This run uses the ASAP7 PDK with modified .lib files. The gates' delay, capacitance and power values were changed, so the results differ from those of the original ASAP7. The other PDK files (.lef, .gds, wire RC) are unchanged.

$ cat config.mk
export PLATFORM = asap7
export DESIGN_NAME = coin_acceptor
export DESIGN_NICKNAME = d
export VERILOG_FILES = /design/src/rtl/vend_pkg.sv /design/src/rtl/coin_value_decode.sv /design/src/rtl/coin_acceptor.sv
export SDC_FILE = /design/constraint.sdc
export NUM_CORES = 1
export LEC_CHECK = 0
export ABC_CLOCK_PERIOD_IN_PS = 1200
export BUFFER_PORTS_ARGS = -buffer_cell BUFx4_ASAP7_75t_R
export CELL_PAD_IN_SITES_DETAIL_PLACEMENT = 1
export CELL_PAD_IN_SITES_GLOBAL_PLACEMENT = 1
export CORE_ASPECT_RATIO = 0.8
export CORE_MARGIN = 1
export CORE_UTILIZATION = 47
export CORNER = TC
export CTS_BUF_LIST = BUFx8_ASAP7_75t_R
export CTS_CLUSTER_SIZE = 8
export DETAILED_ROUTE_END_ITERATION = 16
export GPL_TIMING_DRIVEN = 0
export PLACE_DENSITY_LB_ADDON = 0.05
export SETUP_SLACK_MARGIN = 15.0
export SLEW_MARGIN = 30
export SYNTH_ARGS = -nofsm -noshare
export SYNTH_HDL_FRONTEND = slang
export SYNTH_SLANG_ARGS = --single-unit
export TC_NLDM_LIB_FILES = /design/modified/asap7sc7p5t_AO_RVT_TT_nldm_211120.lib /design/modified/asap7sc7p5t_INVBUF_RVT_TT_nldm_220122.lib /design/modified/asap7sc7p5t_OA_RVT_TT_nldm_211120.lib /design/modified/asap7sc7p5t_SIMPLE_RVT_TT_nldm_211120.lib /design/modified/asap7sc7p5t_SEQ_RVT_TT_nldm_220123.lib
$ cat constraint.sdc
# times in ps, capacitances in fF
create_clock -name clk -period 1200 [get_ports clk]
set_input_delay 60 -clock clk [delete_from_list [all_inputs] [get_ports clk]]
set_output_delay 60 -clock clk [all_outputs]
set_load 0.5 [all_outputs]
$ cat src/rtl/vend_pkg.sv
// Shared vending-machine definitions: coin codes, coin values, cents width and
// the coin acceptor's FSM state type.
package vend_pkg;

    localparam int CENTS_W = 9;

    localparam int NICKEL_CENTS  = 5;
    localparam int DIME_CENTS    = 10;
    localparam int QUARTER_CENTS = 25;

    localparam logic [1:0] COIN_NONE    = 2'b00;
    localparam logic [1:0] COIN_NICKEL  = 2'b01;
    localparam logic [1:0] COIN_DIME    = 2'b10;
    localparam logic [1:0] COIN_QUARTER = 2'b11;

    typedef enum logic [1:0] {
        ST_IDLE     = 2'b00,
        ST_COLLECT  = 2'b01,
        ST_DISPENSE = 2'b10
    } state_t;

endpackage

$ cat src/rtl/coin_value_decode.sv
// Combinational map from a coin code to its value in cents plus a valid flag.
module coin_value_decode
    import vend_pkg::*;
#(
    parameter int NICKEL_C  = NICKEL_CENTS,
    parameter int DIME_C    = DIME_CENTS,
    parameter int QUARTER_C = QUARTER_CENTS
) (
    input  logic [1:0]         coin_type,
    output logic [CENTS_W-1:0] cents,
    output logic               valid
);

    always_comb begin
        cents = '0;
        valid = 1'b0;
        case (coin_type)
            COIN_NICKEL: begin
                cents = CENTS_W'(NICKEL_C);
                valid = 1'b1;
            end
            COIN_DIME: begin
                cents = CENTS_W'(DIME_C);
                valid = 1'b1;
            end
            COIN_QUARTER: begin
                cents = CENTS_W'(QUARTER_C);
                valid = 1'b1;
            end
            default: begin
                cents = '0;
                valid = 1'b0;
            end
        endcase
    end

endmodule

$ cat src/rtl/coin_acceptor.sv
// Vending-machine front end: accumulates coin credit and resolves vend/cancel
// requests into a change amount for the change dispenser.
module coin_acceptor
    import vend_pkg::*;
#(
    parameter int MAX_CREDIT = 500,
    parameter int NICKEL_C   = 5,
    parameter int DIME_C     = 10,
    parameter int QUARTER_C  = 25
) (
    input  logic       clk,
    input  logic       reset,
    input  logic       coin_valid,
    input  logic [1:0] coin_type,
    input  logic       select_valid,
    input  logic [8:0] price,
    input  logic       cancel,
    output logic [8:0] credit,
    output logic       coin_reject,
    output logic       vend,
    output logic       sel_err,
    output logic [8:0] change,
    output logic       change_valid,
    output logic       busy
);

    state_t             state;
    logic [CENTS_W-1:0] coin_cents;
    logic               coin_ok;

    coin_value_decode #(
        .NICKEL_C  (NICKEL_C),
        .DIME_C    (DIME_C),
        .QUARTER_C (QUARTER_C)
    ) u_decode (
        .coin_type (coin_type),
        .cents     (coin_cents),
        .valid     (coin_ok)
    );

    // Widened by one bit so a full credit plus a quarter cannot wrap past the limit.
    function automatic logic coin_fits(input logic [CENTS_W-1:0] cur,
                                       input logic [CENTS_W-1:0] add);
        logic [CENTS_W:0] sum;
        sum = {1'b0, cur} + {1'b0, add};
        return sum <= (CENTS_W + 1)'(MAX_CREDIT);
    endfunction

    function automatic logic price_ok(input logic [CENTS_W-1:0] p,
                                      input logic [CENTS_W-1:0] cur);
        return (p != '0) && ((p % CENTS_W'(5)) == '0) && (p <= cur);
    endfunction

    always_ff @(posedge clk) begin
        if (reset) begin
            state        <= ST_IDLE;
            credit       <= '0;
            change       <= '0;
            coin_reject  <= 1'b0;
            vend         <= 1'b0;
            sel_err      <= 1'b0;
            change_valid <= 1'b0;
            busy         <= 1'b0;
        end else begin
            coin_reject  <= 1'b0;
            vend         <= 1'b0;
            sel_err      <= 1'b0;
            change_valid <= 1'b0;
            busy         <= 1'b0;
            case (state)
                ST_DISPENSE: begin
                    // Output phase: nothing is acted on, coins and selects bounce.
                    state       <= ST_IDLE;
                    coin_reject <= coin_valid;
                    sel_err     <= select_valid;
                end
                default: begin
                    if (cancel && (credit != '0)) begin
                        change       <= credit;
                        credit       <= '0;
                        state        <= ST_DISPENSE;
                        change_valid <= 1'b1;
                        busy         <= 1'b1;
                        sel_err      <= select_valid;
                        coin_reject  <= coin_valid;
                    end else if (select_valid) begin
                        coin_reject <= coin_valid;
                        if (price_ok(price, credit)) begin
                            change       <= credit - price;
                            credit       <= '0;
                            state        <= ST_DISPENSE;
                            vend         <= 1'b1;
                            change_valid <= 1'b1;
                            busy         <= 1'b1;
                        end else begin
                            sel_err <= 1'b1;
                        end
                    end else if (coin_valid) begin
                        if (coin_ok && coin_fits(credit, coin_cents)) begin
                            credit <= credit + coin_cents;
                            state  <= ST_COLLECT;
                        end else begin
                            coin_reject <= 1'b1;
                        end
                    end
                end
            endcase
        end
    end

endmodule

$ cat asap7_excerpts/config.mk
# From asap7/config.mk (excerpt)
# The design's config.mk overrides what is set with ?=.
export DONT_USE_CELLS          = *x1p*_ASAP7* *xp*_ASAP7*
export DONT_USE_CELLS          += SDF* ICG*
export PLACE_DENSITY ?= 0.60
export MIN_ROUTING_LAYER       ?= M2
export MIN_CLK_ROUTING_LAYER   ?= M4
export MAX_ROUTING_LAYER       ?= M7
$ cat asap7_excerpts/tech.lef
# From asap7/lef/asap7_tech_1x_201209.lef (excerpt)
LAYER M2
  TYPE ROUTING ;
  DIRECTION HORIZONTAL ;
  WIDTH 0.018 ;
  PITCH 0.045 0.036 ;
END M2
LAYER M3
  TYPE ROUTING ;
  DIRECTION VERTICAL ;
  PITCH 0.036 ;
  WIDTH 0.018 ;
END M3
LAYER M4
  TYPE ROUTING ;
  DIRECTION HORIZONTAL ;
  PITCH 0.048 ;
  WIDTH 0.024 ;
END M4
LAYER M5
  TYPE ROUTING ;
  DIRECTION VERTICAL ;
  PITCH 0.048 ;
  WIDTH 0.024 ;
END M5
LAYER M6
  TYPE ROUTING ;
  DIRECTION HORIZONTAL ;
  PITCH 0.064 ;
  WIDTH 0.032 ;
END M6
LAYER M7
  TYPE ROUTING ;
  DIRECTION VERTICAL ;
  PITCH 0.064 ;
  WIDTH 0.032 ;
  TYPE ROUTING ;
  DIRECTION VERTICAL ;
END M7
# From asap7/lef/asap7sc7p5t_28_R_1x_220121a.lef (excerpt)
SITE asap7sc7p5t
  CLASS CORE ;
  SIZE 0.054 BY 0.270 ;
END asap7sc7p5t
$ cat asap7_excerpts/setRC.tcl
# From asap7/setRC.tcl (excerpt)
# kohm/um and fF/um, for estimates until the routed wires are extracted.
set_layer_rc -layer M2 -resistance 4.62311E-02 -capacitance 1.84542E-01
set_layer_rc -layer M3 -resistance 3.63251E-02 -capacitance 1.53955E-01
set_layer_rc -layer M4 -resistance 2.03083E-02 -capacitance 1.89434E-01
set_layer_rc -layer M5 -resistance 1.93005E-02 -capacitance 1.71593E-01
set_layer_rc -layer M6 -resistance 1.18619E-02 -capacitance 1.76146E-01
set_layer_rc -layer M7 -resistance 1.25311E-02 -capacitance 1.47030E-01
set_wire_rc -signal -resistance 3.23151E-02 -capacitance 1.73323E-01
set_wire_rc -clock -resistance 5.13971E-02 -capacitance 1.44549E-01
$ cat asap7_excerpts/modified/cells.lib
/* Modified .lib (not the original ASAP7 values) */
/* An excerpt, not the whole library; the values are the modified ones that the flow read. It holds,
   for a selection of cell families, the type with the most instances after synthesis of run 1. It
   also covers part of the worst setup path after synthesis of run 1. Some of that path's arcs have
   their delay table, with only the index points near the path's slews and loads. Where several
   tables fit an arc's edges, the slowest sets its delay; tables that set no delay on this path are
   left out. Further tables are examples, with their first few index points only. All files have the
   units and conditions of the first. Other cells, attributes and tables are omitted. */
/* /design/modified/asap7sc7p5t_AO_RVT_TT_nldm_211120.lib (modified) */
library (asap7sc7p5t_AO_RVT_TT_nldm_211120) {
  delay_model : table_lookup;
  capacitive_load_unit (1,ff);
  leakage_power_unit : "1pW";
  time_unit : "1ps";
  voltage_unit : "1V";
  nom_voltage : 0.7;
  lu_table_template (delay_template_7x7_x1) {
    variable_1 : input_net_transition;
    variable_2 : total_output_net_capacitance;
  }
  power_lut_template (power_template_7x7_x1) {
    variable_1 : input_transition_time;
    variable_2 : total_output_net_capacitance;
  }
  cell (AO21x1_ASAP7_75t_R) {
    area : 0.08748;
    leakage_power () {
      value : 137.106;
    }
    pin (Y) {
      direction : output;
      function : "(A1 * A2) + (B)";
      max_capacitance : 46.08;
      internal_power () {
        related_pin : "B";
        when : "(!A1 * !A2)";
        rise_power (power_template_7x7_x1) {
          index_1 ("5, 10");
          index_2 ("0.72, 1.44, 2.88");
          values ( \
            "0.0808576, 0.0841008, 0.086756", \
            "0.0775296, 0.0805896, 0.0833424" \
          );
        }
      }
    }
    pin (A1) {
      direction : input;
      capacitance : 0.650549;
    }
    pin (A2) {
      direction : input;
      capacitance : 0.666923;
    }
    pin (B) {
      direction : input;
      capacitance : 0.667762;
    }
  }
  cell (AO31x2_ASAP7_75t_R) {
    area : 0.23328;
    pin (Y) {
      direction : output;
      function : "(A1 * A2 * A3) + (B)";
      max_capacitance : 92.16;
      timing () {
        related_pin : "B";
        timing_sense : positive_unate;
        timing_type : combinational;
        when : "(A1 * A2 * !A3)";
        cell_fall (delay_template_7x7_x1) {
          index_1 ("10, 20");
          index_2 ("1.44, 2.88, 5.76, 11.52");
          values ( \
            "35.2509, 40.3749, 49.1509, 65.272", \
            "40.6864, 45.7519, 54.5222, 70.6621" \
          );
        }
      }
    }
    pin (A1) {
      direction : input;
      capacitance : 1.29585;
    }
    pin (A2) {
      direction : input;
      capacitance : 1.2062;
    }
    pin (A3) {
      direction : input;
      capacitance : 1.19416;
    }
    pin (B) {
      direction : input;
      capacitance : 1.06678;
    }
  }
}
/* /design/modified/asap7sc7p5t_INVBUF_RVT_TT_nldm_220122.lib (modified) */
library (asap7sc7p5t_INVBUF_RVT_TT_nldm_211120) {
  lu_table_template (delay_template_7x7_x1) {
    variable_1 : input_net_transition;
    variable_2 : total_output_net_capacitance;
  }
  cell (BUFx2_ASAP7_75t_R) {
    area : 0.0729;
    leakage_power () {
      value : 324.694;
    }
    pin (Y) {
      direction : output;
      function : "A";
      max_capacitance : 92.16;
    }
    pin (A) {
      direction : input;
      capacitance : 0.715934;
    }
  }
  cell (BUFx6f_ASAP7_75t_R) {
    area : 0.1458;
    pin (Y) {
      direction : output;
      function : "A";
      max_capacitance : 184.32;
      timing () {
        related_pin : "A";
        timing_sense : positive_unate;
        timing_type : combinational;
        cell_fall (delay_template_7x7_x1) {
          index_1 ("10, 20, 40, 80");
          index_2 ("5.76, 11.52");
          values ( \
            "27.3126, 32.4739", \
            "32.1661, 37.328", \
            "40.5552, 45.8964", \
            "52.2152, 57.7793" \
          );
        }
      }
    }
    pin (A) {
      direction : input;
      capacitance : 1.61185;
    }
  }
  cell (INVx1_ASAP7_75t_R) {
    area : 0.04374;
    leakage_power () {
      value : 121.758;
    }
    pin (Y) {
      direction : output;
      function : "!A";
      max_capacitance : 46.08;
      timing () {
        related_pin : "A";
        timing_sense : negative_unate;
        timing_type : combinational;
        cell_rise (delay_template_7x7_x1) {
          index_1 ("10, 20, 40");
          index_2 ("1.44, 2.88, 5.76");
          values ( \
            "14.1714, 21.1217, 35.0604", \
            "18.6277, 25.8208, 39.5982", \
            "25.2523, 34.448, 48.7535" \
          );
        }
      }
    }
    pin (A) {
      direction : input;
      capacitance : 0.638526;
    }
  }
}
/* /design/modified/asap7sc7p5t_OA_RVT_TT_nldm_211120.lib (modified) */
library (asap7sc7p5t_OA_RVT_TT_nldm_211120) {
  lu_table_template (delay_template_7x7_x1) {
    variable_1 : input_net_transition;
    variable_2 : total_output_net_capacitance;
  }
  cell (OA211x2_ASAP7_75t_R) {
    area : 0.11664;
    pin (Y) {
      direction : output;
      function : "(A1 * B * C) + (A2 * B * C)";
      max_capacitance : 92.16;
      timing () {
        related_pin : "B";
        timing_sense : positive_unate;
        timing_type : combinational;
        when : "(A1 * A2 * C)";
        cell_fall (delay_template_7x7_x1) {
          index_1 ("10, 20, 40, 80, 160");
          index_2 ("1.44, 2.88");
          values ( \
            "67.7771, 75.2157", \
            "73.8499, 81.2526", \
            "87.8192, 95.124", \
            "113.45, 120.957", \
            "152.494, 161.011" \
          );
        }
      }
    }
    pin (A1) {
      direction : input;
      capacitance : 0.600353;
    }
    pin (A2) {
      direction : input;
      capacitance : 0.635797;
    }
    pin (B) {
      direction : input;
      capacitance : 0.484389;
    }
    pin (C) {
      direction : input;
      capacitance : 0.497478;
    }
  }
  cell (OA21x2_ASAP7_75t_R) {
    area : 0.10206;
    leakage_power () {
      value : 366.313;
    }
    pin (Y) {
      direction : output;
      function : "(A1 * B) + (A2 * B)";
      max_capacitance : 92.16;
    }
    pin (A1) {
      direction : input;
      capacitance : 0.682261;
    }
    pin (A2) {
      direction : input;
      capacitance : 0.719416;
    }
    pin (B) {
      direction : input;
      capacitance : 0.704364;
    }
  }
}
/* /design/modified/asap7sc7p5t_SIMPLE_RVT_TT_nldm_211120.lib (modified) */
library (asap7sc7p5t_SIMPLE_RVT_TT_nldm_211120) {
  lu_table_template (delay_template_7x7_x1) {
    variable_1 : input_net_transition;
    variable_2 : total_output_net_capacitance;
  }
  power_lut_template (power_template_7x7_x1) {
    variable_1 : input_transition_time;
    variable_2 : total_output_net_capacitance;
  }
  cell (AND2x2_ASAP7_75t_R) {
    area : 0.08748;
    pin (Y) {
      direction : output;
      function : "(A * B)";
      max_capacitance : 92.16;
      timing () {
        related_pin : "A";
        timing_sense : positive_unate;
        timing_type : combinational;
        cell_fall (delay_template_7x7_x1) {
          index_1 ("20, 40");
          index_2 ("2.88, 5.76, 11.52");
          values ( \
            "51.9273, 61.5315, 79.2683", \
            "64.1763, 73.8749, 91.6476" \
          );
        }
      }
    }
    pin (A) {
      direction : input;
      capacitance : 0.555825;
    }
    pin (B) {
      direction : input;
      capacitance : 0.60527;
    }
  }
  cell (AND3x1_ASAP7_75t_R) {
    area : 0.08748;
    leakage_power () {
      value : 121.92;
    }
    pin (Y) {
      direction : output;
      function : "(A * B * C)";
      max_capacitance : 46.08;
    }
    pin (A) {
      direction : input;
      capacitance : 0.678218;
    }
    pin (B) {
      direction : input;
      capacitance : 0.635967;
    }
    pin (C) {
      direction : input;
      capacitance : 0.635133;
    }
  }
  cell (FAx1_ASAP7_75t_R) {
    area : 0.20412;
    pin (CON) {
      direction : output;
      function : "(!A * !B) + (!A * !CI) + (!B * !CI)";
      max_capacitance : 46.08;
      timing () {
        related_pin : "CI";
        timing_sense : negative_unate;
        timing_type : combinational;
        when : "(A * !B)";
        cell_fall (delay_template_7x7_x1) {
          index_1 ("10, 20, 40");
          index_2 ("1.44, 2.88, 5.76");
          values ( \
            "37.9281, 53.7971, 85.2641", \
            "43.8463, 59.8943, 91.1761", \
            "56.0931, 72.1296, 103.789" \
          );
        }
      }
    }
    pin (SN) {
      direction : output;
      function : "(A * B * !CI) + (A * !B * CI) + (!A * B * CI) + (!A * !B * !CI)";
      max_capacitance : 46.08;
    }
    pin (A) {
      direction : input;
      capacitance : 2.79525;
    }
    pin (B) {
      direction : input;
      capacitance : 3.05497;
    }
    pin (CI) {
      direction : input;
      capacitance : 2.28652;
    }
  }
  cell (MAJx2_ASAP7_75t_R) {
    area : 0.13122;
    leakage_power () {
      value : 283.163;
    }
    pin (Y) {
      direction : output;
      function : "(A * B) + (A * C) + (B * C)";
      max_capacitance : 92.16;
    }
    pin (A) {
      direction : input;
      capacitance : 0.914356;
    }
    pin (B) {
      direction : input;
      capacitance : 1.7254;
    }
    pin (C) {
      direction : input;
      capacitance : 1.46729;
    }
  }
  cell (NAND2x1_ASAP7_75t_R) {
    area : 0.08748;
    leakage_power () {
      value : 163.312;
    }
    pin (Y) {
      direction : output;
      function : "(!A) + (!B)";
      max_capacitance : 46.08;
      timing () {
        related_pin : "A";
        timing_sense : negative_unate;
        timing_type : combinational;
        cell_rise (delay_template_7x7_x1) {
          index_1 ("5, 10, 20");
          index_2 ("0.72, 1.44");
          values ( \
            "18.2637, 23.4807", \
            "21.2828, 26.671", \
            "27.7212, 33.0079" \
          );
        }
      }
    }
    pin (A) {
      direction : input;
      capacitance : 0.980281;
    }
    pin (B) {
      direction : input;
      capacitance : 0.980428;
    }
  }
  cell (NOR2x1_ASAP7_75t_R) {
    area : 0.08748;
    leakage_power () {
      value : 147.713;
    }
    pin (Y) {
      direction : output;
      function : "(!A * !B)";
      max_capacitance : 46.08;
      timing () {
        related_pin : "A";
        timing_sense : negative_unate;
        timing_type : combinational;
        cell_rise (delay_template_7x7_x1) {
          index_1 ("5, 10");
          index_2 ("0.72, 1.44");
          values ( \
            "9.8759, 12.8614", \
            "11.4759, 14.4849" \
          );
        }
      }
    }
    pin (A) {
      direction : input;
      capacitance : 1.13154;
    }
    pin (B) {
      direction : input;
      capacitance : 1.14941;
    }
  }
  cell (OR3x1_ASAP7_75t_R) {
    area : 0.08748;
    leakage_power () {
      value : 233.136;
    }
    pin (Y) {
      direction : output;
      function : "(A) + (B) + (C)";
      max_capacitance : 46.08;
      timing () {
        related_pin : "A";
        timing_sense : positive_unate;
        timing_type : combinational;
        cell_rise (delay_template_7x7_x1) {
          index_1 ("5, 10");
          index_2 ("0.72, 1.44, 2.88");
          values ( \
            "21.1545, 26.0204, 35.2673", \
            "23.8188, 28.6755, 37.9371" \
          );
        }
      }
    }
    pin (A) {
      direction : input;
      capacitance : 0.715726;
    }
    pin (B) {
      direction : input;
      capacitance : 0.669205;
    }
    pin (C) {
      direction : input;
      capacitance : 0.669551;
    }
  }
  cell (XNOR2x2_ASAP7_75t_R) {
    area : 0.16038;
    leakage_power () {
      value : 411.574;
    }
    pin (Y) {
      direction : output;
      function : "(A * B) + (!A * !B)";
      max_capacitance : 92.16;
      timing () {
        related_pin : "A";
        timing_sense : positive_unate;
        timing_type : combinational;
        when : "B";
        cell_rise (delay_template_7x7_x1) {
          index_1 ("5, 10");
          index_2 ("1.44, 2.88");
          values ( \
            "25.4723, 29.7711", \
            "26.8153, 31.1136" \
          );
        }
      }
      internal_power () {
        related_pin : "B";
        when : "!A";
        rise_power (power_template_7x7_x1) {
          index_1 ("5, 10, 20");
          index_2 ("1.44, 2.88");
          values ( \
            "0.484794, 0.492554", \
            "0.480875, 0.488313", \
            "0.475103, 0.482541" \
          );
        }
      }
    }
    pin (A) {
      direction : input;
      capacitance : 1.50762;
    }
    pin (B) {
      direction : input;
      capacitance : 1.45754;
    }
  }
}
/* /design/modified/asap7sc7p5t_SEQ_RVT_TT_nldm_220123.lib (modified) */
library (asap7sc7p5t_SEQ_RVT_TT_nldm_220123) {
  lu_table_template (delay_template_7x7) {
    variable_1 : input_net_transition;
    variable_2 : total_output_net_capacitance;
  }
  power_lut_template (passive_power_template_7x1) {
    variable_1 : input_transition_time;
  }
  cell (DFFHQNx1_ASAP7_75t_R) {
    area : 0.2916;
    leakage_power () {
      value : 408.932;
    }
    pin (QN) {
      direction : output;
      function : "IQN";
      max_capacitance : 46.08;
      timing () {
        related_pin : "CLK";
        timing_sense : non_unate;
        timing_type : rising_edge;
        cell_fall (delay_template_7x7) {
          index_1 ("5, 10, 20");
          index_2 ("0.72, 1.44, 2.88");
          values ( \
            "45.8505, 51.1354, 59.5343", \
            "47.6067, 52.8902, 61.2899", \
            "50.9108, 56.1958, 64.5938" \
          );
        }
      }
    }
    pin (CLK) {
      direction : input;
      capacitance : 0.536452;
      internal_power () {
        when : "(!D * !QN)";
        fall_power (passive_power_template_7x1) {
          index_1 ("5, 10, 20");
          values ( \
            "0.654174, 0.650262, 0.643537" \
          );
        }
      }
    }
    pin (D) {
      direction : input;
      capacitance : 0.631469;
    }
    ff (IQN,IQNN) {
      clocked_on : "CLK";
      next_state : "!D";
    }
  }
}
(results with the modified .lib)
# Word level (Yosys, flattened, before mapping)
# Index checks and enable logic that the tools add are counted.
# op_classes
eq_ne	6
mux	27
div	1
n_reduce_logical	20
magnitude_cmp	2
bitwise	1
addsub	3
# op_table
operator	count
$mux W9	8
$reduce_bool A9 Y1	2
$pmux W5 S3	1
$mux W1	13
$add A9 B9 Y10	1
$le A10 B9 Y1 const B	1
$mux W2	5
$add A9 B9 Y9	1
$le A9 B9 Y1	1
$logic_not A9 Y1	1
$mod A9 B3 Y9 const B	1
$reduce_and A3 Y1	3
$sub A9 B9 Y9	1
$reduce_bool A2 Y1	4
$eq A2 B2 Y1 const B	3
$reduce_bool A3 Y1	2
$reduce_or A3 Y1	2
$logic_and A1 B1 Y1	4
$reduce_and A4 Y1	1
$ne A3 B1 Y1 const B	1
$eq A2 B1 Y1 const B	1
$ne A2 B1 Y1 const B	1
$reduce_or A2 Y1	1
$not A1 Y1	1
# word_totals
input_bits	16
out_inout_bits	23
ff_bits	24
wordCells	68

# Logic depth before layout (Yosys ltp)
# Gate-level depths: netlist of run 1.
# logic_depth
depth_word	10
mapped_depth	19
mapped_depth_nobuf	18

# Cells and area by module
# From an unflattened synthesis of run 1, not the netlist that was laid out.
# unflattened
hier_cells	328
area_unflattened_um2	38.170
# modules_own_cells
module	n_inst	seq_area_each_um2	cells_each	area_per_inst_um2
coin_acceptor	1	6.998	316	37.223
coin_value_decode	1	0.000	12	0.948

# Worst setup path before layout of run 1
# Ideal clock, no wire load.
# synth_path
path_type	flip-flop to flip-flop
startpoint	register credit[0]
endpoint	register change[4]
required_ps	1191.4
arrival_time_ps	1080.0
synth_period_minus_slack_ps	1088.6
setup_ps	8.6
n_path_buf	1
stages_incl_launch_ff	20
setup_slack_ps	111.4
path_cell_list	DFFHQNx1 -> AND2x2 -> FAx1 -> INVx1 -> FAx1 -> INVx1 -> MAJx2 -> MAJx2 -> MAJx2 -> MAJx2 -> INVx1 -> FAx1 -> OA211x2 -> AOI211x1 -> INVx1 -> AO31x2 -> OA21x2 -> BUFx6f -> AO21x1 -> OA211x2
# synth_via
elab_chain_len	4
word_cells_on_any_way	11
cone_classes	add/sub (1); order compare (1); mux (3); reduce/logical (6)
# synth_rtl
element	line	text
from (decl)	coin_acceptor.sv:18	output logic [8:0] credit,
from (signal assigned)	coin_acceptor.sv:100	credit <= credit + coin_cents;
$sub A9 B9 Y9 (tied with other cells)	coin_acceptor.sv:89	change <= credit - price;
$mux W9 (tied with other cells)	coin_acceptor.sv:88	if (price_ok(price, credit)) begin
$mux W9 / $reduce_bool A2 Y1 (equally long branches)	n/a	
$mux W9 / $reduce_and A3 Y1 (equally long branches)	n/a	
to (signal assigned)	coin_acceptor.sv:79	change <= credit;
to (signal assigned)	coin_acceptor.sv:89	
to (decl)	coin_acceptor.sv:22	output logic [8:0] change,
# Several ways; a longest one is shown, not always the timed one. The select of a mux whose other input is x is not followed.
# A chain may end at the register's enable or synchronous reset.

# Worst setup path after layout of run 1
# layout_path
startpoint	register credit[0]
endpoint	register change[8]
# Same word-level chain as after synthesis.

# The excerpt's cells in the synthesized netlist of run 1
# synth_cells_by_type
cell	count	area_um2
INVx1	42	1.837
DFFHQNx1	24	6.998
AO21x1	23	2.012
NAND2x1	19	1.662
XNOR2x2	18	2.887
OA21x2	18	1.837
OR3x1	15	1.312
OA211x2	14	1.633
AND3x1	14	1.225
AND2x2	11	0.962
BUFx2	11	0.802
NOR2x1	9	0.787
MAJx2	8	1.050
AO31x2	4	0.933
FAx1	4	0.816
BUFx6f	4	0.583
other types (34)	95	11.868
total	333	39.206

# Worst setup path after synthesis of run 1, arc by arc
# Ideal clock, no wire load.
# synth_launch
path_type	flip-flop to flip-flop
launch_clock_arrival_ps	0.0
# synth_arcs
cell	pins	edges	in_slew_ps	fanout	load_cap_fF	cell_delay_ps
DFFHQNx1	CLK -> QN	rise -> fall	0.0	3	2.39	54.9
AND2x2	A -> Y	fall -> fall	31.9	2	2.91	59.3
FAx1	CI -> CON	fall -> rise	27.6	1	0.64	46.9
INVx1	A -> Y	rise -> fall	71.9	2	4.01	44.7
FAx1	CI -> CON	fall -> rise	51.5	2	2.15	84.4
INVx1	A -> Y	rise -> fall	119.8	1	1.47	33.8
MAJx2	C -> Y	fall -> fall	40.3	1	1.47	69.8
MAJx2	C -> Y	fall -> fall	24.2	2	2.76	68.0
MAJx2	C -> Y	fall -> fall	32.5	1	1.47	66.0
MAJx2	C -> Y	fall -> fall	24.2	1	0.64	58.1
INVx1	A -> Y	fall -> rise	18.9	1	2.28	22.3
FAx1	CI -> CON	rise -> fall	29.5	2	1.77	53.4
OA211x2	B -> Y	fall -> fall	84.8	1	1.13	114.2
AOI211x1	C -> Y	fall -> rise	29.6	1	0.64	29.6
INVx1	A -> Y	rise -> fall	37.8	1	1.07	18.4
AO31x2	B -> Y	fall -> fall	19.9	3	3.18	46.6
OA21x2	A1 -> Y	fall -> fall	24.9	3	4.05	63.7
BUFx6f	A -> Y	fall -> fall	37.0	10	7.39	40.8
AO21x1	B -> Y	fall -> fall	19.1	1	0.48	38.8
OA211x2	B -> Y	fall -> fall	14.7	1	0.63	66.5
# synth_capture
arrival_time_ps	1080.0
required_ps	1191.4
setup_slack_ps	111.4

(results with the modified .lib)
==> flow_summary.toml, run 1 <==
[power]
seq_power_share = 0.368
p_per_area_mw_per_mm2 = 1790
worst_ir_drop_vdd_v = 0.000872
swShare = 0.331
leak_pwr_nw = 82.0
netSwitchingPower_mw = 0.0267
total_power_after_layout_mw = 0.0805
cell_internal_power_mw = 0.0537
pwr-share-clk = 0.238
power.combinational.fraction = 0.394

[synth]
synth_async_sr_flop_share = 0
ys_seq_area_frac = 0.179
syn_avg_cell_area_um2 = 0.118
yosysWarnings = 1
postSynthNetCount = 353
synth.lib_cells_used.distinct = 50
synthAdderAreaFrac = 0.0476
ys_seq_elements = 24
synth-simple-area-share = 0.251
cells_after_synthesis = 333
synth_comb_area_leader = "compound AO/OA/AOI/OAI gates"
synth_flop_cell = "DFFHQNx1_ASAP7_75t_R"
area_fraction_in_compound_gates_after_synthesis = 0.317
synth_xor_area_frac = 0.0818
synth.cell_area_um2 = 39.2

[setup_path]
crit_chain = "AND2x2, FAx1, INVx1, FAx1, INVx1, MAJx2, MAJx2, MAJx2, MAJx2, INVx1, FAx1, OA211x2, AOI211x1, INVx1, AO31x2, OA21x2, BUFx6f, AO21x1, OA211x2"
start_kind = "register"
crit_path_end_kind = "register"
critical_path_class = "register to register"
worst_path_dominant_cell_family = "adder cells"
critical_path.n_buffers_inverters = 5
critPathMaxFanout = 10
critical-path-max-stage-delay_ps = 125
crit_path_arrival_time_ps = 1213
crit_path_top_delay_cell = "OA211x2_ASAP7_75t_R"
required_arrival_time_at_the_worst_endpoint_ps = 1262

[placement]
numPortBuffers = 32
place_hpwl_um = 708
place.gp.congestion = 0.559
detailedPlace.worstSlack_ps = 1.92

[clock_network]
maximum_level_of_the_cts_h_tree = 1
cts_made_buffers = 3
cts-root-to-sink-buffers = 2
clk_pin_slew_worst_paths_ps = 28
clockRootBuffer = "BUFx8_ASAP7_75t_R"
cts_tree = "done"
clk_latency_ps = 68
post_cts_resize_count = 0
clock_sinks = 24

[final_layout]
most_frequent_cells_in_the_layout = "INVx1_ASAP7_75t_R, BUFx4_ASAP7_75t_R, DFFHQNx1_ASAP7_75t_R"
finalNetCount = 392
layout_commonest_cell = "INVx1_ASAP7_75t_R"
final.fill_count = 609
multi_input_area_um2 = 27.3
ff_latch_area_um2 = 7.00
area.growth.synth_to_final_pct = 14.7
drive_above_1_share = 0.450
antenna-diode-count = 0

[route]
drtIter0Drc = 69
drt_drc_violations_left = 0
avgRoutedWirePerCell_um = 2.03
drt_first_pass_iters = 3
route.vias.total = 3129
totalWireLength_um = 871
avgViaCountPerCell = 7.29
ant_nets = 0

[timing]
grt_setup_unrepaired = "no"
report.final.slew_viol_count = 0
measured_slew_at_the_worst_slew_check_pin_ps = 171
finClkSkew_ps = 4.54
fin_crit_sh = 0.960
hold_viol = 0
relative_max_transition_margin = 0.465
layout_min_cycle_time_ps = 1151
finalSetupViolCount = 0
fin_worst_hold_slack_ps = 37.9
finalSetupTns_ps = 0
finalWorstSetupSlack_ps = 48.5
maxClockFrequency_mhz = 868

[floorplanning]
num_rows = 29
chipHeight_um = 10.2
num_io_pins = 39
chipWidth_um = 12.2
dieArea_um2 = 124
coreArea_um2 = 79.5
initial_utilization = 0.493

[global_routing]
grt_start_max_net_pins = 15
grt_first_pass_wirelength_mm = 1.44
globalRouteOverflowTotal = 0
gr-usage-all-layers = 0.0893
first_global_vias = 2911

[run_status]
outcome = "finished clean"

[hold_path]
hold_class = "input port to register"

[run]
max_cap_check_violation_count = 0
## through the flow
step	utilization	instance area [um^2]	std cells
6_report	0.565	45.0	429
5_1_grt	0.565	45.0	429
4_1_cts	0.563	44.8	427
3_5_place_dp	0.556	44.2	423
3_3_place_gp	0.556	44.2	423
2_1_floorplan	-	39.2	333
## path summary, 6_finish.rpt
kind / start / end / slack [ps] / depth (start not counted)
setup / recovery: credit[0] / change[8] / 49 / 19
hold / removal: coin_valid / coin_reject / 38 / 2
setup reg to reg: credit[0] / change[8] / 49 / 19
hold reg to reg: change[2] / change[2] / 75 / 1
## power groups by stage
| stage | Combinational (mW) | Clock (mW) | Sequential, mW |
|---|---|---|---|
| 6_report | 0.0317 | 0.0191 | 0.0296 |
| 5_1_grt | 0.0331 | 0.0201 | 0.0297 |
| 4_1_cts | 0.0315 | 0.0193 | 0.0296 |
| 3_5_place_dp | 0.0315 | 0 | 0.0308 |
| 3_3_place_gp | 0.0312 | 0 | 0.0308 |
| 2_1_floorplan | 0.0251 | 0 | 0.0308 |
## flip-flops by register name, indices dropped and copies added, names as in the netlist
signal and cells:
change 9, credit 9, state 2, busy 1
coin_reject 1, sel_err 1, vend 1
## per-layer routing
| metal | wire (um) | vias to the layer above | track usage |
|---|---|---|---|
| M1 | - | 1244 | - |
| M2 | 410 | 1703 | 0.237 |
| M3 | 369 | 162 | 0.162 |
| M4 | 74 | 20 | 0.0196 |
| M5 | 15 | 0 | 0.0131 |
| M6 | 0 | 0 | 0 |
| M7 | 0 | - | 0 |
## synth_stat cells (2+ instances only)
| master | count | area (um^2) |
|---|---|---|
| INVx1_ASAP7_75t_R | 42 | 1.84 |
| DFFHQNx1_ASAP7_75t_R | 24 | 7.00 |
| AO21x1_ASAP7_75t_R | 23 | 2.01 |
| NAND2x1_ASAP7_75t_R | 19 | 1.66 |
| OA21x2_ASAP7_75t_R | 18 | 1.84 |
| XNOR2x2_ASAP7_75t_R | 18 | 2.89 |
| OR3x1_ASAP7_75t_R | 15 | 1.31 |
| AND3x1_ASAP7_75t_R | 14 | 1.22 |
| OA211x2_ASAP7_75t_R | 14 | 1.63 |
| AND2x2_ASAP7_75t_R | 11 | 0.962 |
| BUFx2_ASAP7_75t_R | 11 | 0.802 |
| AOI211x1_ASAP7_75t_R | 9 | 1.57 |
| NOR2x1_ASAP7_75t_R | 9 | 0.787 |
| OAI21x1_ASAP7_75t_R | 9 | 1.05 |
| AOI21x1_ASAP7_75t_R | 8 | 0.933 |
| MAJx2_ASAP7_75t_R | 8 | 1.05 |
| AND4x1_ASAP7_75t_R | 7 | 0.714 |
| BUFx3_ASAP7_75t_R | 7 | 0.612 |
| OR2x2_ASAP7_75t_R | 5 | 0.437 |
| OR4x1_ASAP7_75t_R | 5 | 0.510 |
| AO221x2_ASAP7_75t_R | 4 | 0.642 |
| AO31x2_ASAP7_75t_R | 4 | 0.933 |
| AO32x1_ASAP7_75t_R | 4 | 0.467 |
| BUFx6f_ASAP7_75t_R | 4 | 0.583 |
| FAx1_ASAP7_75t_R | 4 | 0.816 |
| OR5x1_ASAP7_75t_R | 4 | 0.467 |
| OA22x2_ASAP7_75t_R | 3 | 0.437 |
| AND4x2_ASAP7_75t_R | 2 | 0.233 |
| AND5x1_ASAP7_75t_R | 2 | 0.233 |
| AO221x1_ASAP7_75t_R | 2 | 0.292 |
| BUFx4f_ASAP7_75t_R | 2 | 0.233 |
| INVx2_ASAP7_75t_R | 2 | 0.117 |
| OR5x2_ASAP7_75t_R | 2 | 0.262 |
| XOR2x2_ASAP7_75t_R | 2 | 0.321 |
## what timing repair did
| action | 4_1_cts | 5_1_grt |
|---|---|---|
| setup endpoints to repair | 0 | 6 |
| hold buffers | 0 | 0 |
| setup buffers | 0 | 2 |
## cell families after synthesis
| family | after synthesis |
|---|---|
| adders and majority gates | 12 |
| and+or+nand+nor | 102 |
| DFF | 24 |
| buffers and inverters | 73 |
| AOI/OAI and AO/OA | 102 |
| xor gates and xnor gates | 20 |
## cell type report
cell class | count | share of cell area
Inverter | 46 | 0.0493
Timing Repair Buffer | 34 | 0.0765
Sequential cell | 24 | 0.156
Multi-Input combinational cell | 236 | 0.608
Buffer | 27 | 0.0590
Tap cell | 58 | 0.0376
Clock buffer | 3 | 0.0117
Clock inverter | 1 | 0.00195
No activity file was read; power rests on OpenSTA's default activity.
==> run 2, diff against run 1 <==
ABC_AREA = 1   (was not set)
(results with the modified .lib)
==> flow_summary.toml, run 2 <==
[global_routing]
grt_start_max_net_pins = 15
grt_first_pass_wirelength_mm = 1.20
globalRouteOverflowTotal = 0
gr-usage-all-layers = 0.0738
first_global_vias = 2768

[placement]
numPortBuffers = 36
place_hpwl_um = 593
detailedPlace.worstSlack_ps = 66.0
place.gp.congestion = 0.544

[floorplanning]
num_rows = 30
num_io_pins = 39
dieArea_um2 = 125
chipHeight_um = 10.2
coreArea_um2 = 82.7
chipWidth_um = 12.2
initial_utilization = 0.477

[timing]
finalWorstSetupSlack_ps = 71.3
maxClockFrequency_mhz = 886
hold_viol = 0
relative_max_transition_margin = 0.528
layout_min_cycle_time_ps = 1129
finClkSkew_ps = 4.17
finalSetupViolCount = 0
finalSetupTns_ps = 0
report.final.slew_viol_count = 0
grt_setup_unrepaired = "no"
fin_worst_hold_slack_ps = 57.6
fin_crit_sh = 0.941
measured_slew_at_the_worst_slew_check_pin_ps = 151

[synth]
synth_async_sr_flop_share = 0
postSynthNetCount = 364
netlist.area_leader.share = 0.206
synth-simple-area-share = 0.485
synth_flop_cell = "DFFHQNx1_ASAP7_75t_R"
ys_seq_elements = 24
synth.cell_area_um2 = 39.4
synth_top_cell_by_area = "NOR2x1_ASAP7_75t_R"
synth_comb_area_leader = "simple AND/OR/NAND/NOR gates"
synth.lib_cells_used.distinct = 31
synthAdderAreaFrac = 0.0207
cells_taking_the_most_area_after_synthesis = "NOR2x1_ASAP7_75t_R, DFFHQNx1_ASAP7_75t_R, NOR3x1_ASAP7_75t_R, NOR2x2_ASAP7_75t_R, INVx1_ASAP7_75t_R"
syn_avg_cell_area_um2 = 0.115
cell_types_with_the_highest_counts_after_synthesis = "NOR2x1_ASAP7_75t_R, INVx1_ASAP7_75t_R, NOR3x1_ASAP7_75t_R"
ys_seq_area_frac = 0.177
cells_after_synthesis = 344
yosysWarnings = 1
synth_most_common_cell = "NOR2x1_ASAP7_75t_R"
area_fraction_in_compound_gates_after_synthesis = 0.102
synth_xor_area_frac = 0.106

[setup_path]
critical_path.n_buffers_inverters = 5
required_arrival_time_at_the_worst_endpoint_ps = 1264
crit_path_arrival_time_ps = 1193
critPathMostFrequentCell = "NOR2x1_ASAP7_75t_R"
critical-path-max-stage-delay_ps = 121
crit_chain = "BUFx2, INVx1, NOR2x1, FAx1, INVx1, FAx1, AOI211x1, AOI21x1, AOI221x1, AOI21x1, FAx1, OA211x2, INVx1, OA21x2, INVx1, NOR3x1, NOR2x1, NOR2x2, NOR2x2, NOR2x2, NOR2x1, NOR2x1, NOR2x1"
critical_path_class = "register to register"
start_kind = "register"
worst_path_dominant_cell_family = "compound AO/OA/AOI/OAI gates"
crit_path_end_kind = "register"
critPathMaxFanout = 10
crit_path_top_delay_cell = "OA211x2_ASAP7_75t_R"

[clock_network]
clk_pin_slew_worst_paths_ps = 27
cts_made_buffers = 3
post-cts-setup-buffer-count = 0
cts_tree = "done"
maximum_level_of_the_cts_h_tree = 1
cts-root-to-sink-buffers = 2
clock_sinks = 24
clockRootBuffer = "BUFx8_ASAP7_75t_R"
hold_buffers = 0
post_cts_resize_count = 0
clk_latency_ps = 68

[power]
p_per_area_mw_per_mm2 = 2290
total_power_after_layout_mw = 0.104
leak_pwr_nw = 70.4
worst_ir_drop_vdd_v = 0.00112

[run_status]
outcome = "finished clean"

[route]
avgViaCountPerCell = 5.88
avgRoutedWirePerCell_um = 1.58
drt_drc_violations_left = 0
ant_nets = 0
drtIter0Drc = 42
totalWireLength_um = 703
drt_first_pass_iters = 6
route.vias.total = 2610

[final_layout]
final.fill_count = 631
largestRegisters = "change (9), credit (9), state (2)"
area.growth.synth_to_final_pct = 15.3
antenna-diode-count = 0
finalNetCount = 405
layout_commonest_cell = "NOR2x1_ASAP7_75t_R"
drive_above_1_share = 0.328
most_frequent_cells_in_the_layout = "NOR2x1_ASAP7_75t_R, INVx1_ASAP7_75t_R, BUFx4_ASAP7_75t_R"

[hold_path]
hold_class = "input port to register"

[run]
max_cap_check_violation_count = 0
run 2: worst min-delay path, stage by stage:
cell and delay [ps]:
BUFx4_ASAP7_75t_R 29, NOR2x1_ASAP7_75t_R 12, INVx1_ASAP7_75t_R 19, NOR2x1_ASAP7_75t_R 19
run 2: where the power goes:
group          switching, mW  internal (mW)
clock network        0.00936         0.0101
registers           0.000939         0.0307
logic                 0.0339         0.0193
total                 0.0442         0.0601
run 2: cell families after synthesis:
kind of cell / Yosys count
flip-flops: 24
buffers and inverters: 86
adder cells (fa/ha/maj): 4
AO/OA/AOI/OAI: 33
AND/OR/NAND/NOR: 171
XOR/XNOR: 26
run 2: layout make-up:
class,count,area [um^2],share of cell area
buffer,14,1.02,0.0224
clock buffer,3,0.525,0.0115
clock inverter,1,0.0875,0.00192
inverter,72,3.28,0.0721
multi-input combinational,234,28.1,0.619
sequential,24,7.00,0.154
tap,60,1.75,0.0385
timing repair buffer,36,3.67,0.0808
run 2: layer usage:
layer | up-vias | share of wire | wire [um] | GRT usage
M1 | 1113 | - | - | -
M4 | 22 | 0.053 | 37 | 0.0161
M5 | 0 | 0.023 | 16 | 0.0159
M7 | - | 0 | 0 | 0
M3 | 70 | 0.46 | 325 | 0.147
M2 | 1405 | 0.46 | 324 | 0.177
M6 | 0 | 0 | 0 | 0
run 2: final timing paths:
check | slack [ps] | depth (start not counted) | startpoint | to
worst max register to register | 71 | 23 | credit[0] | credit[7]
worst min-delay path | 58 | 4 | reset | busy
worst max-delay path | 71 | 23 | credit[0] | credit[7]
worst min register to register | 76 | 1 | state[0] | state[0]
run 2: metrics by stage:
step | area (um^2) | utilization | cells
after floorplan | 39.4 | - | 344
after global placement | 44.9 | 0.543 | 440
after detailed placement | 44.9 | 0.543 | 440
after CTS | 45.5 | 0.550 | 444
after global routing | 45.5 | 0.550 | 444
final | 45.5 | 0.550 | 444
==> run 3, diff against run 2 <==
ABC_CLOCK_PERIOD_IN_PS = 1270   (was 1200)
PLACE_DENSITY = 0.85   (was not set)
PLACE_DENSITY_LB_ADDON = not set   (was 0.05)
clock period = 1270 ps   (was 1200 ps; I/O delays follow)
(results with the modified .lib)
==> flow_summary.toml, run 3 (same netlist as run 2, synthesis figures left out) <==
[timing]
hold_viol = 0
layout_min_cycle_time_ps = 1142
finalSetupViolCount = 0
measured_slew_at_the_worst_slew_check_pin_ps = 157
finalSetupTns_ps = 0
fin_crit_sh = 0.899
relative_max_transition_margin = 0.510
maxClockFrequency_mhz = 876
report.final.slew_viol_count = 0
grt_setup_unrepaired = "no"
finClkSkew_ps = 4.18

[final_layout]
layoutNonFillerInstCount = 444
most_frequent_cells_in_the_layout = "NOR2x1_ASAP7_75t_R, INVx1_ASAP7_75t_R, BUFx4_ASAP7_75t_R"
area.growth.synth_to_final_pct = 15.3
antenna-diode-count = 0
drive_above_1_share = 0.328
final.fill_count = 639
finalNetCount = 405
layout_commonest_cell = "NOR2x1_ASAP7_75t_R"
largestRegisters = "change (9), credit (9), state (2)"

[clock_network]
cts_tree = "done"
clockRootBuffer = "BUFx8_ASAP7_75t_R"
clk_pin_slew_worst_paths_ps = 27
hold_buffers = 0
cts-root-to-sink-buffers = 2
post_cts_resize_count = 0
cts_made_buffers = 3
clk_latency_ps = 67
clock_sinks = 24
post-cts-setup-buffer-count = 0
maximum_level_of_the_cts_h_tree = 1

[power]
p_per_area_mw_per_mm2 = 2160
leak_pwr_nw = 70.4
worst_ir_drop_vdd_v = 0.000868

[setup_path]
crit_path_arrival_time_ps = 1207
worst-r2r-setup-slack_ps = 128
ff2ff_path_depth = 23
worst_r2r_endpoint = "credit[2]"
required_arrival_time_at_the_worst_endpoint_ps = 1335
endpoint = "credit[2]"
critical_path_origin = "credit[0]"
reg2reg_from = "credit[0]"
crit_path_end_kind = "register"
start_kind = "register"
critical_path_class = "register to register"
critPathMaxFanout = 10

[global_routing]
global_route.usage.m2 = 0.168
grt_start_max_net_pins = 15
global_route.peak_usage_layer = "M2"
globalRouteOverflowTotal = 0
global_route.usage.m4 = 0.0151
grt_first_pass_wirelength_mm = 1.20
global_route_m3_utilization = 0.149
gr-usage-all-layers = 0.0727
first_global_vias = 2703

[route]
drt_first_pass_iters = 3
totalWireLength_um = 687
drtIter0Drc = 23
avgViaCountPerCell = 5.83
route.vias.total = 2588
drt_drc_violations_left = 0
ant_nets = 0
avgRoutedWirePerCell_um = 1.55

[floorplanning]
initial_utilization = 0.477
num_rows = 30
chipWidth_um = 12.2
chipHeight_um = 10.2
num_io_pins = 39
coreArea_um2 = 82.7
dieArea_um2 = 125

[placement]
place_hpwl_um = 585
numPortBuffers = 36
post-place-cells = 440
place.gp.congestion = 0.511

[hold_path]
hold_class = "input port to register"

[run_status]
outcome = "finished clean"

[run]
max_cap_check_violation_count = 0
==> run 3: layer usage <==
layer / wire length, um / part of all wire
M4: 33 / 0.048
M6: 0 / 0
M2: 307 / 0.45
M5: 22 / 0.032
M7: 0 / 0
M3: 323 / 0.47
==> run 3: final cells by class <==
type,instances,area [um^2],share of cell area
buffer,14,1.02,0.0224
inverter,72,3.28,0.0721
timing repair buffer,36,3.67,0.0808
tap,60,1.75,0.0385
sequential,24,7.00,0.154
clock inverter,1,0.0875,0.00192
clock buffer,3,0.525,0.0115
multi-input combinational,234,28.1,0.619
==> run 3: where the power goes <==
group	internal [mW]	total, mW	switching, mW
clock network	0.00955	0.0182	0.00863
registers	0.0290	0.0299	0.000869
logic	0.0182	0.0504	0.0321
==> run 3: how the worst min path moves through the flow <==
stage / startpoint / to / cells after the start
after CTS: reset / busy / 4
after detailed placement: state[0] / state[0] / 1
after global routing: reset / busy / 4
after global placement: state[0] / state[0] / 1
after floorplan: state[0] / state[0] / 1
final: reset / busy / 4
==> run 3: worst max-delay path, stage by stage, from the launching register on <==
cell and delay [ps]:
DFFHQNx1_ASAP7_75t_R 53, BUFx2_ASAP7_75t_R 53, INVx1_ASAP7_75t_R 34, NOR2x1_ASAP7_75t_R 27, FAx1_ASAP7_75t_R 68, INVx1_ASAP7_75t_R 41, FAx1_ASAP7_75t_R 97, AOI211x1_ASAP7_75t_R 87
AOI21x1_ASAP7_75t_R 65, AOI221x1_ASAP7_75t_R 52, AOI21x1_ASAP7_75t_R 57, FAx1_ASAP7_75t_R 74, OA211x2_ASAP7_75t_R 124, INVx1_ASAP7_75t_R 17, OA21x2_ASAP7_75t_R 44, INVx1_ASAP7_75t_R 17
NOR3x1_ASAP7_75t_R 23, NOR2x1_ASAP7_75t_R 22, NOR2x2_ASAP7_75t_R 25, NOR2x2_ASAP7_75t_R 43, NOR2x2_ASAP7_75t_R 54, NOR2x1_ASAP7_75t_R 24, NOR2x1_ASAP7_75t_R 18, NOR2x1_ASAP7_75t_R 13
==> run 3: metrics by stage <==
step                 util  hold slack (ps)  instance area, um^2  setup slack [ps]  power (mW)
floorplan               -             72.0                 39.4               222      0.0728
global placement    0.543             74.6                 44.9               138      0.0811
detailed placement  0.543             74.3                 44.9               131      0.0817
CTS                 0.550             62.4                 45.5               122      0.0992
global route        0.550             66.2                 45.5              71.7       0.102
finish              0.550             63.3                 45.5               128      0.0984
